[src/rtl/id_ex_skid_reg.sv]
// ID/EX pipeline register with one-entry skid buffer.
// The main register drives the EX-facing outputs; the skid register catches
// the one payload that can arrive while EX is stalled. This lets in_ready
// come straight from the state register, so the ready path never
// combinationally depends on out_ready.
//
// state    | meaning
// ---------+-----------------------------------------------------------
// ST_EMPTY | nothing held; out_valid=0, in_ready=1
// ST_ONE   | main holds one payload; out_valid=1, in_ready=1
// ST_FULL  | main and skid both hold payloads (main is older); in_ready=0

module id_ex_skid_reg #(
    parameter int DATA_W  = 32,
    parameter int NUM_OPS = 2,
    parameter int REG_W   = 5,
    parameter int EX_W    = 7,
    parameter int M_W     = 4,
    parameter int WB_W    = 2,
    parameter int CNT_W   = 16
) (
    input  logic                      clk,
    input  logic                      rst,

    input  logic                      in_valid,
    output logic                      in_ready,
    input  logic [NUM_OPS*DATA_W-1:0] in_ops,
    input  logic [DATA_W-1:0]         in_offset,
    input  logic [REG_W-1:0]          in_rs,
    input  logic [REG_W-1:0]          in_rt,
    input  logic [REG_W-1:0]          in_rd,
    input  logic [EX_W-1:0]           in_ctrl_ex,
    input  logic [M_W-1:0]            in_ctrl_m,
    input  logic [WB_W-1:0]           in_ctrl_wb,

    input  logic                      flush,

    output logic                      out_valid,
    input  logic                      out_ready,
    output logic [NUM_OPS*DATA_W-1:0] out_ops,
    output logic [DATA_W-1:0]         out_offset,
    output logic [REG_W-1:0]          out_rs,
    output logic [REG_W-1:0]          out_rt,
    output logic [REG_W-1:0]          out_rd,
    output logic [EX_W-1:0]           out_ctrl_ex,
    output logic [M_W-1:0]            out_ctrl_m,
    output logic [WB_W-1:0]           out_ctrl_wb,

    output logic [CNT_W-1:0]          bubble_cnt
);

    localparam int PAY_W = NUM_OPS*DATA_W + DATA_W + 3*REG_W + EX_W + M_W + WB_W;

    typedef enum logic [1:0] {
        ST_EMPTY = 2'b00,
        ST_ONE   = 2'b01,
        ST_FULL  = 2'b10
    } state_t;

    state_t             state_q;
    state_t             state_d;
    logic [PAY_W-1:0]   main_q;
    logic [PAY_W-1:0]   main_d;
    logic [PAY_W-1:0]   skid_q;
    logic [PAY_W-1:0]   skid_d;
    logic [PAY_W-1:0]   in_pay;
    logic               accept;
    logic               pop;

    logic [EX_W-1:0]    main_ctrl_ex;
    logic [M_W-1:0]     main_ctrl_m;
    logic [WB_W-1:0]    main_ctrl_wb;

    // Whole payload travels as one flat vector so main/skid moves stay trivial.
    assign in_pay = {in_ops, in_offset, in_rs, in_rt, in_rd,
                     in_ctrl_ex, in_ctrl_m, in_ctrl_wb};

    assign in_ready  = (state_q != ST_FULL);
    assign out_valid = (state_q != ST_EMPTY);
    assign accept    = in_valid & in_ready;
    assign pop       = out_valid & out_ready;

    // Next-state and register-move decode; flush wins over any handshake.
    always_comb begin
        state_d = state_q;
        main_d  = main_q;
        skid_d  = skid_q;
        if (flush) begin
            state_d = ST_EMPTY;
        end else begin
            unique case (state_q)
                ST_EMPTY: begin
                    if (accept) begin
                        state_d = ST_ONE;
                        main_d  = in_pay;
                    end
                end
                ST_ONE: begin
                    if (accept && pop) begin
                        main_d = in_pay;
                    end else if (accept) begin
                        state_d = ST_FULL;
                        skid_d  = in_pay;
                    end else if (pop) begin
                        state_d = ST_EMPTY;
                    end
                end
                ST_FULL: begin
                    if (pop) begin
                        state_d = ST_ONE;
                        main_d  = skid_q;
                    end
                end
                default: begin
                    state_d = ST_EMPTY;
                end
            endcase
        end
    end

    // State and payload storage; reset clears everything immediately.
    always_ff @(posedge clk or negedge rst) begin
        if (!rst) begin
            state_q <= ST_EMPTY;
            main_q  <= '0;
            skid_q  <= '0;
        end else begin
            state_q <= state_d;
            main_q  <= main_d;
            skid_q  <= skid_d;
        end
    end

    // Saturating count of edges that saw no valid payload toward EX.
    always_ff @(posedge clk or negedge rst) begin
        if (!rst) begin
            bubble_cnt <= '0;
        end else if (!out_valid && (bubble_cnt != {CNT_W{1'b1}})) begin
            bubble_cnt <= bubble_cnt + 1'b1;
        end
    end

    // Data and specifiers hold their last value when idle; control groups
    // are forced to zero so an idle EX stage sees a true bubble.
    assign {out_ops, out_offset, out_rs, out_rt, out_rd,
            main_ctrl_ex, main_ctrl_m, main_ctrl_wb} = main_q;

    assign out_ctrl_ex = out_valid ? main_ctrl_ex : '0;
    assign out_ctrl_m  = out_valid ? main_ctrl_m  : '0;
    assign out_ctrl_wb = out_valid ? main_ctrl_wb : '0;

endmodule

[config.mk]
export PLATFORM = ihp-sg13g2
export DESIGN_NAME = id_ex_skid_reg
export DESIGN_NICKNAME = d
export VERILOG_FILES = /design/src/rtl/id_ex_skid_reg.sv
export SDC_FILE = /design/constraint.sdc
export NUM_CORES = 1
export LEC_CHECK = 0
export BUFFER_PORTS_ARGS = -buffer_cell sg13g2_buf_2
export CAP_MARGIN = 20
export CORE_MARGIN = 25
export CORE_UTILIZATION = 53
export CTS_CLUSTER_DIAMETER = 30
export DETAILED_ROUTE_END_ITERATION = 10
export HOLD_SLACK_MARGIN = 0.08
export PLACE_DENSITY = 0.76
export SETUP_SLACK_MARGIN = 0.02
export SLEW_MARGIN = 10
export SYNTH_ARGS = -nofsm -noshare
export SYNTH_HDL_FRONTEND = slang
export SYNTH_SLANG_ARGS = --single-unit
[constraint.sdc]
create_clock -name clk -period 2.4 [get_ports clk]
set_input_delay 0.24 -clock clk [delete_from_list [all_inputs] [get_ports clk]]
set_output_delay 0.24 -clock clk [all_outputs]
set_load 0.02 [all_outputs]
==> impl_metrics.yaml, run 1 <==
clock_network:
  root_buffer: "buf_8"
  post-cts-setup-buffers: 0
  cts_max_path_buffers: 3
  cts-buffers-inserted: 82
  ctsHtreeMaxLevel: 4
  cts_tree: "built"
  clk_pin_slew_ns: 0.02
  cts_resized: 0
  hold_buffers: 126
  clock-sinks: 266
  clk-insertion-delay-late_ns: 0.39
timing:
  drv_fanout: 1
  setup_tns_ns: 0
  fmax_mhz: 581
  finalClockSkew_ns: 0.00845
  worst_pin_slew_ns: 0.286
  maxSlewViolCount: 0
  finalCriticalPeriod_ns: 1.72
  setup_viol: 0
  slew_headroom: 0.886
  post-route-period-util: 0.717
  rsz0062_at_grt: "false"
  hold_viol: 0
synth:
  synth_common_cells: "mux2_1 (374), dfrbpq_1 (266), buf_1 (122)"
  syn_inst: 884
  syn-cell-area_sq_mm: 0.0222
  synth_area_per_cell_sq_um: 25.1
  ys_seq_elements: 266
  ys.warnings.count: 1
  synth_most_common_cell: "mux2_1"
  syn_nets: 1013
  ys_types: 31
  synth.top_cells.by_area: "dfrbpq_1 (59%), mux2_1 (31%), buf_1 (4.0%)"
  synth_seq_area_share: 0.587
  synth_flop_cell: "dfrbpq_1"
  synth_top_area_share: 0.587
  yosysTopAreaCell: "dfrbpq_1"
critical_path:
  cp.arrival_ns: 1.48
  cp_num_cells: 6
  worstPathMaxFanout: 8
  crit_type: "reg2out"
  crit_path_top_delay_cell: "dfrbpq_1"
  start_kind: "flop"
  worst-path-buf-inv: 4
  required_ns: 2.16
  reg2reg_depth: 6
  cp_top_family: "buffers and inverters"
  worstSetupEndpointType: "output pin"
  crit_chain: "nor2_2, inv_1, buf_1, buf_1, and2_1, buf_2"
  critPathMaxStageDelay_ns: 0.23
  crit_top_cell: "buf_1"
pwr:
  pwr-share-clk: 0.457
  p_comb_frac: 0.106
  irDropWorstVdd_v: 0.00918
  p_int_w: 0.0145
  power_frac_seq: 0.437
  leakage_nw: 998
  swShare: 0.185
  p_sw_w: 0.00329
  power.density_mw_per_mm2: 577
route:
  detail_route.vias_per_cell: 5.84
  drtAntennaViolNets: 0
  routed-wl-metal4_um: 536
  drt_iter0_drc: 344
  vias: 8039
  drc: 0
  wl_metal2_um: 27200
  drt-total-wl_um: 46300
  dr.pass1.iters: 4
  wl_metal3_um: 18600
  highest_layer: "Metal5"
  wire_per_inst_um: 33.6
floorplanning:
  fp.dieArea_sq_mm: 0.0648
  fp.coreArea_sq_mm: 0.0409
  row_count: 53
  tapCellCount: 0
  dieHeight_um: 255
  start_util: 0.543
  io_pins: 271
  die_x_um: 255
placement:
  io_buffer_count: 270
  dp_hpwl_um: 32600
  gp_congestion: 0.557
min_path:
  hold_class: "in2async"
grt:
  grt_start_max_net_pins: 17
  grt-ovfl-total: 0
  first_global_vias: 8900
  grt_pass1_wl_um: 68700
  track_usage: 0.0930
  antenna_found_initial: 0
final_layout:
  drive_gt1_frac: 0.303
  fin_util: 0.756
  diodes: 0
  area_growth_pct: 39.2
  nNetsFinal: 1450
  fillers: 1381
run:
  drv_cap: 0
status:
  run_status: "complete, but fails checks"
  violations: "max-fanout violations"
## final timing paths
check,from,slack [ns],end
setup / recovery,state_q[1],0.68,out_ctrl_m[1]
hold / removal,rst,0.14,skid_q[113]
setup reg to reg,state_q[1],0.81,main_q[113]
hold reg to reg,bubble_cnt[15],0.30,bubble_cnt[15]
max in group asynchronous,rst,1.50,skid_q[58]
min in group clk,in_valid,0.16,state_q[1]
## layout make-up
cell class                 instances  area [sq um]  share of cell area
clock inverter                    37           249             0.00805
inverter                           8          43.5             0.00141
multi-input combinational        453          7570               0.245
timing repair buffer             510          5450               0.176
clock buffer                     103          4540               0.147
sequential                       266         13000               0.422
## per-layer routing
metal   up-vias  global-route usage
Metal5        -                   0
Metal4        2             0.00107
Metal3       86               0.134
Metal2     3794               0.249
Metal1     4157                   -
## registers in the layout (all words and copies together) (netlist names)
register and count:
bubble_cnt 16, main_q 124, skid_q 124, state_q 2
## layout by cell type, fill, tap and decap left out
cell	instances
dfrbpq_1	266
buf_8	10
nand2b_1	2
dlygate4sd3_1	126
inv_1	27
nand4_1	3
nand3_1	2
nor2b_1	1
xnor2_1	3
nor2b_2	1
nor4_1	3
and2_1	18
a22oi_1	1
buf_16	97
o21ai_1	2
a21oi_2	1
inv_4	4
buf_2	283
nor3_1	2
and4_1	2
mux2_1	374
nand2_1	9
nor2_1	8
nor4_2	1
a21o_1	1
a21oi_1	10
buf_4	3
or2_1	2
and3_1	1
inv_2	14
buf_1	94
nor3_2	2
xor2_1	3
nor2_2	1
## power by group through the flow
stage / combinational, W / clock [W] / sequential [W]
after floorplan: 0.00123 / 0 / 0.00768
after global placement: 0.00171 / 0 / 0.00778
after detailed placement: 0.00175 / 0 / 0.00779
after CTS: 0.00189 / 0.00815 / 0.00778
after global routing: 0.00202 / 0.00839 / 0.00787
final: 0.00188 / 0.00814 / 0.00778
## through the flow
stage	worst slack, ns	std cells	hold WS (ns)	area, sq um	power, W
2_1_floorplan	1.26	884	0.293	22200	0.00890
3_3_place_gp	0.763	1111	0.292	24000	0.00949
3_5_place_dp	0.717	1111	0.294	24000	0.00954
4_1_cts	0.632	1377	0.130	30900	0.0178
5_1_grt	0.548	1377	0.134	30900	0.0183
6_report	0.680	1377	0.140	30900	0.0178
## logic make-up after synthesis
family	Yosys count	share of synthesized area
AOI/OAI and AO/OA	15	0.00662
xor gates and xnor gates	6	0.00393
and+or+nand+nor	58	0.0249
buffers and inverters	165	0.0713
DFF	266	0.587
muxes	374	0.306
(Power assumes the default switching activity.)
==> run 2: changes to the inputs <==
CORE_UTILIZATION = 50   (was 53)
PLACE_DENSITY = 0.75   (was 0.76)
clock period = 1.5 ns   (was 2.4 ns; I/O delays follow)
==> run 2 against run 1 <==
Compared with the run above: the flow still finishes with violations (max-fanout violations); clock power rose by 63%; setup slack got worse by 0.54 ns; via count rose by 3.1%; flip-flop and latch count did not move; non-clock buffer count grew 15; global-route usage about the same; count of clock-buffer cells in the layout grew 4; critical path type unchanged; largest cell class unchanged.
==> impl_metrics.yaml, run 2 (synthesized netlist as in run 1, its figures left out) <==
floorplanning:
  start_util: 0.509
  tapCellCount: 0
  dieHeight_um: 261
  fp.coreArea_sq_mm: 0.0436
  io_pins: 271
  die_x_um: 261
  row_count: 55
  fp.dieArea_sq_mm: 0.0679
clock_network:
  clock-sinks: 266
  clk-insertion-delay-late_ns: 0.39
  root_buffer: "buf_8"
  cts-buffers-inserted: 86
  clk_pin_slew_ns: 0.02
  cts_max_path_buffers: 3
  cts_tree: "built"
  ctsHtreeMaxLevel: 4
critical_path:
  reg2reg_depth: 6
  r2r_slack_ns: 0.16
  r2r_end: "main_q[49]"
  critPathMaxStageDelay_ns: 0.22
  start_kind: "flop"
  worstPathMaxFanout: 8
  crit_chain: "inv_1, nand2_1, buf_8, buf_8, buf_2, buf_2"
  cp.arrival_ns: 1.21
  crit_path_top_delay_cell: "dfrbpq_1"
  worstSetupEndpointType: "output pin"
  crit_type: "reg2out"
  required_ns: 1.35
  crit_start: "state_q[0]"
  worst_r2r_startpoint: "state_q[1]"
route:
  dr.pass1.iters: 4
  drt_iter0_drc: 581
  drc: 0
  drtAntennaViolNets: 0
  vias: 8289
  wire_per_inst_um: 34.8
  drt-total-wl_um: 48500
  detail_route.vias_per_cell: 5.94
pwr:
  swShare: 0.189
  p_comb_frac: 0.107
  pwr-share-clk: 0.462
  power_frac_seq: 0.432
  p_int_w: 0.0234
  leakage_nw: 1150
  power.density_mw_per_mm2: 923
  p_sw_w: 0.00547
  irDropWorstVdd_v: 0.00861
status:
  violations: "max-fanout violations"
  run_status: "complete, but fails checks"
final_layout:
  mostFrequentLayoutCell: "mux2_1"
  drive_gt1_frac: 0.325
  top_regs: "main_q x124, skid_q x124, bubble_cnt x16"
  nNetsFinal: 1469
  area_growth_pct: 41.2
  diodes: 0
  fin_util: 0.718
  layout_common_cells: "mux2_1 (374), buf_2 (295), dfrbpq_1 (266)"
timing:
  hold_viol: 0
  slew_headroom: 0.893
  finalClockSkew_ns: 0.00747
  setup_tns_ns: 0
  maxSlewViolCount: 0
  post-route-period-util: 0.905
  worst_pin_slew_ns: 0.268
  rsz0062_at_grt: "false"
  finalCriticalPeriod_ns: 1.36
  setup_viol: 0
  drv_fanout: 1
  fmax_mhz: 736
  whs_ns: 0.288
run:
  drv_cap: 0
grt:
  antenna_found_initial: 0
  grt_pass1_wl_um: 72000
  grt_start_max_net_pins: 17
  first_global_vias: 9085
  grt-ovfl-total: 0
  track_usage: 0.0928
min_path:
  whs_path_depth: 6
  holdPathEnd: "skid_q[42]"
  hold_class: "in2reg"
  min_from: "in_valid"
placement:
  gp_congestion: 0.541
  dp_hpwl_um: 33600
  io_buffer_count: 270
[run 2: changes by cell type in the layout (fill, tap and decap cells not counted), sizes merged]
cell,previous run,this run
dlygate4sd3,126,129
buf,487,503
[run 2: area by class of cell]
type / count / area, sq um
sequential: 266 / 13000
fill: 1569 / 12300
multi-input combinational: 453 / 7570
timing repair buffer: 525 / 5780
clock buffer: 107 / 4610
clock inverter: 37 / 283
inverter: 8 / 49.0
[run 2: repair_timing]
item / CTS / global route
pin swaps: 0 / 1
hold buffers: 129 / 0
gates resized for setup: 3 / 1
hold endpoints to repair: 249 / 0
cloned: 0 / 0
setup buffers: 0 / 1
endpoints found under the setup margin: 11 / 9
[run 2: how the worst max path moves through the flow]
stage | slack [ns] | to | depth (start not counted)
after floorplan | 0.36 | bubble_cnt[14] | 5
after global placement | 0.23 | skid_q[47] | 8
after detailed placement | 0.20 | skid_q[91] | 8
after CTS | 0.02 | out_ctrl_wb[0] | 5
after global routing | 0.02 | in_ready | 6
final | 0.14 | in_ready | 6
[run 2: through the flow]
stage	power, W	cells	cell area, sq um	worst slack [ns]
global route	0.0297	1396	31300	0.0226
detailed placement	0.0153	1122	24300	0.201
CTS	0.0289	1395	31300	0.0176
finish	0.0289	1396	31300	0.142
global placement	0.0152	1122	24300	0.228
floorplan	0.0142	884	22200	0.360
[run 2: power by group through the flow]
stage	logic, W	registers, W	clock network (W)
after CTS	0.00307	0.0125	0.0133
after global routing	0.00330	0.0126	0.0137
final	0.00308	0.0125	0.0133
after floorplan	0.00196	0.0123	0
after global placement	0.00277	0.0125	0
after detailed placement	0.00283	0.0125	0
[run 2: metal layers]
layer   up-vias  GRT usage  routed length (um)
Metal1     4199          -                   -
Metal2     3924      0.251               28400
Metal3      166      0.129               18800
Metal4        0    0.00472                1370
Metal5        -          0                   0
[run 2: critical path, delay by kind of cell, from the launching register on]
| kind | cells | cell delay [ns] |
|---|---|---|
| buf+inv | 5 | 0.54 |
| flops | 1 | 0.22 |
| simple gates | 1 | 0.05 |
==> run 3: changes to the inputs <==
CAP_MARGIN = 0   (was 20)
CORE_MARGIN = 20   (was 25)
==> run 3 against run 2 <==
Compared with the run above: the run still ends with max-fanout violations unresolved; final cell count is 0.29% higher; largest cell class unchanged; sequential power about the same; clock skew down 0.0018 ns; die area down 7.5%; clock power barely moved; power shrank 0.44%; via count is 1.6% lower; worst hold slack better by 0.015 ns.
==> impl_metrics.yaml, run 3 (synthesized netlist as in run 1, its figures left out) <==
status:
  run_status: "complete, but fails checks"
  violations: "max-fanout violations"
timing:
  finalCriticalPeriod_ns: 1.40
  setup_viol: 0
  post-route-period-util: 0.936
  hold_viol: 0
  setup_tns_ns: 0
  finalClockSkew_ns: 0.00564
  rsz0062_at_grt: "true"
  fmax_mhz: 712
  layout_setup_ws_ns: 0.0954
  worst_pin_slew_ns: 0.278
  maxSlewViolCount: 0
  slew_headroom: 0.889
  drv_fanout: 1
clock_network:
  cts_tree: "built"
  clock-sinks: 266
  clk_pin_slew_ns: 0.02
  root_buffer: "buf_8"
  cts-buffers-inserted: 85
  ctsHtreeMaxLevel: 4
  clk-insertion-delay-late_ns: 0.39
  cts_max_path_buffers: 3
placement:
  gp_congestion: 0.533
  io_buffer_count: 270
  dp.cells: 1126
  dp_slack_ns: 0.170
  dp_hpwl_um: 32100
  placed_cell_area_sq_mm: 0.0243
final_layout:
  fin_cells: 1400
  layout_common_cells: "mux2_1 (374), buf_2 (297), dfrbpq_1 (265)"
  drive_gt1_frac: 0.316
  nNetsFinal: 1472
  diodes: 0
  top_regs: "main_q x124, skid_q x124, bubble_cnt x16"
  postLayoutCellArea_sq_mm: 0.0313
  mostFrequentLayoutCell: "mux2_1"
  area_growth_pct: 41.1
  fillers: 1620
critical_path:
  critPathMaxStageDelay_ns: 0.42
  cp.arrival_ns: 1.67
  worstPathMaxFanout: 8
  crit_type: "reg2reg"
  worstSetupEndpointType: "flop"
  crit_path_top_delay_cell: "dlygate4sd3_1"
  required_ns: 1.77
  crit_chain: "inv_1, nand2_1, buf_8, buf_1, a21oi_1, dlygate4sd3_1"
  start_kind: "flop"
pwr:
  power.density_mw_per_mm2: 919
  irDropWorstVdd_v: 0.0128
  leakage_nw: 1150
route:
  routed-wl-metal4_um: 1310
  wl_metal3_um: 18400
  wire_per_inst_um: 32.9
  wl_metal2_um: 26300
  drtAntennaViolNets: 0
  drt_iter0_drc: 370
  drt-total-wl_um: 46000
  drc: 0
  detail_route.vias_per_cell: 5.82
  vias: 8153
  dr.pass1.iters: 4
run:
  drv_cap: 0
floorplanning:
  fp.coreArea_sq_mm: 0.0437
  start_util: 0.508
  io_pins: 271
  tapCellCount: 0
  row_count: 55
  dieHeight_um: 251
  die_x_um: 251
  fp.dieArea_sq_mm: 0.0628
min_path:
  hold_class: "reg2reg"
grt:
  grt_pass1_wl_um: 68200
  first_global_vias: 8902
  track_usage: 0.0956
  antenna_found_initial: 0
  grt-ovfl-total: 0
  grt_start_max_net_pins: 17
run 3: cell types whose count changed in the layout (fill, tap and decap cells not counted), sizes merged:
cell,change
buf,+4
run 3: critical path: cells and delay by family (launching register included):
kind,cells,cell delay (ns)
buffers and inverters,4,0.84
AO/OA/AOI/OAI,1,0.13
AND/OR/NAND/NOR,1,0.09
flip-flops,1,0.22
run 3: per-layer routing:
metal / GRT usage / part of all wire
Metal2: 0.256 / 0.57
Metal3: 0.137 / 0.40
Metal5: 0 / 0
Metal4: 0.00357 / 0.029
run 3: path summary, 6_finish.rpt:
kind                                from             to  slack, ns  cells after the start
max reg2reg                   state_q[0]     state_q[1]        0.1                      6
min reg2reg                bubble_cnt[7]  bubble_cnt[7]       0.30                      1
max in group asynchronous            rst     skid_q[41]       0.53                      5
max                           state_q[0]     state_q[1]        0.1                      6
min in group asynchronous            rst     skid_q[56]       0.37                      2
min                        bubble_cnt[7]  bubble_cnt[7]       0.30                      1
run 3: final cells by class:
type | instances | area (sq um) | share of cell area
flip-flops and latches | 266 | 13000 | 0.416
multi-input cells | 453 | 7570 | 0.242
repair buffers | 529 | 5760 | 0.184
clock buffers | 107 | 4640 | 0.148
clock inverters | 37 | 258 | 0.00823
inverters | 8 | 45.4 | 0.00145
run 3: report_power, final:
| group | total [W] | switching [W] | internal (W) |
|---|---|---|---|
| clock | 0.0133 | 0.00334 | 0.00995 |
| sequential | 0.0125 | 0.000669 | 0.0118 |
| combinational | 0.00302 | 0.00131 | 0.00171 |
run 3: stage by stage:
stage | total power, W | utilization | hold slack [ns]
floorplan | 0.0142 | - | 0.203
global placement | 0.0152 | 0.556 | 0.288
detailed placement | 0.0153 | 0.556 | 0.289
CTS | 0.0288 | 0.716 | 0.279
global route | 0.0295 | 0.716 | 0.284
finish | 0.0288 | 0.716 | 0.302
run 3: timing repair:
| action | 4_1_cts | 5_1_grt |
|---|---|---|
| resized for setup | 1 | 3 |
| hold endpoints to repair | 255 | 0 |
| endpoints found under the setup margin | 8 | 8 |
| setup buffers | 1 | 0 |
| hold buffers | 129 | 0 |
| pin swaps | 1 | 0 |
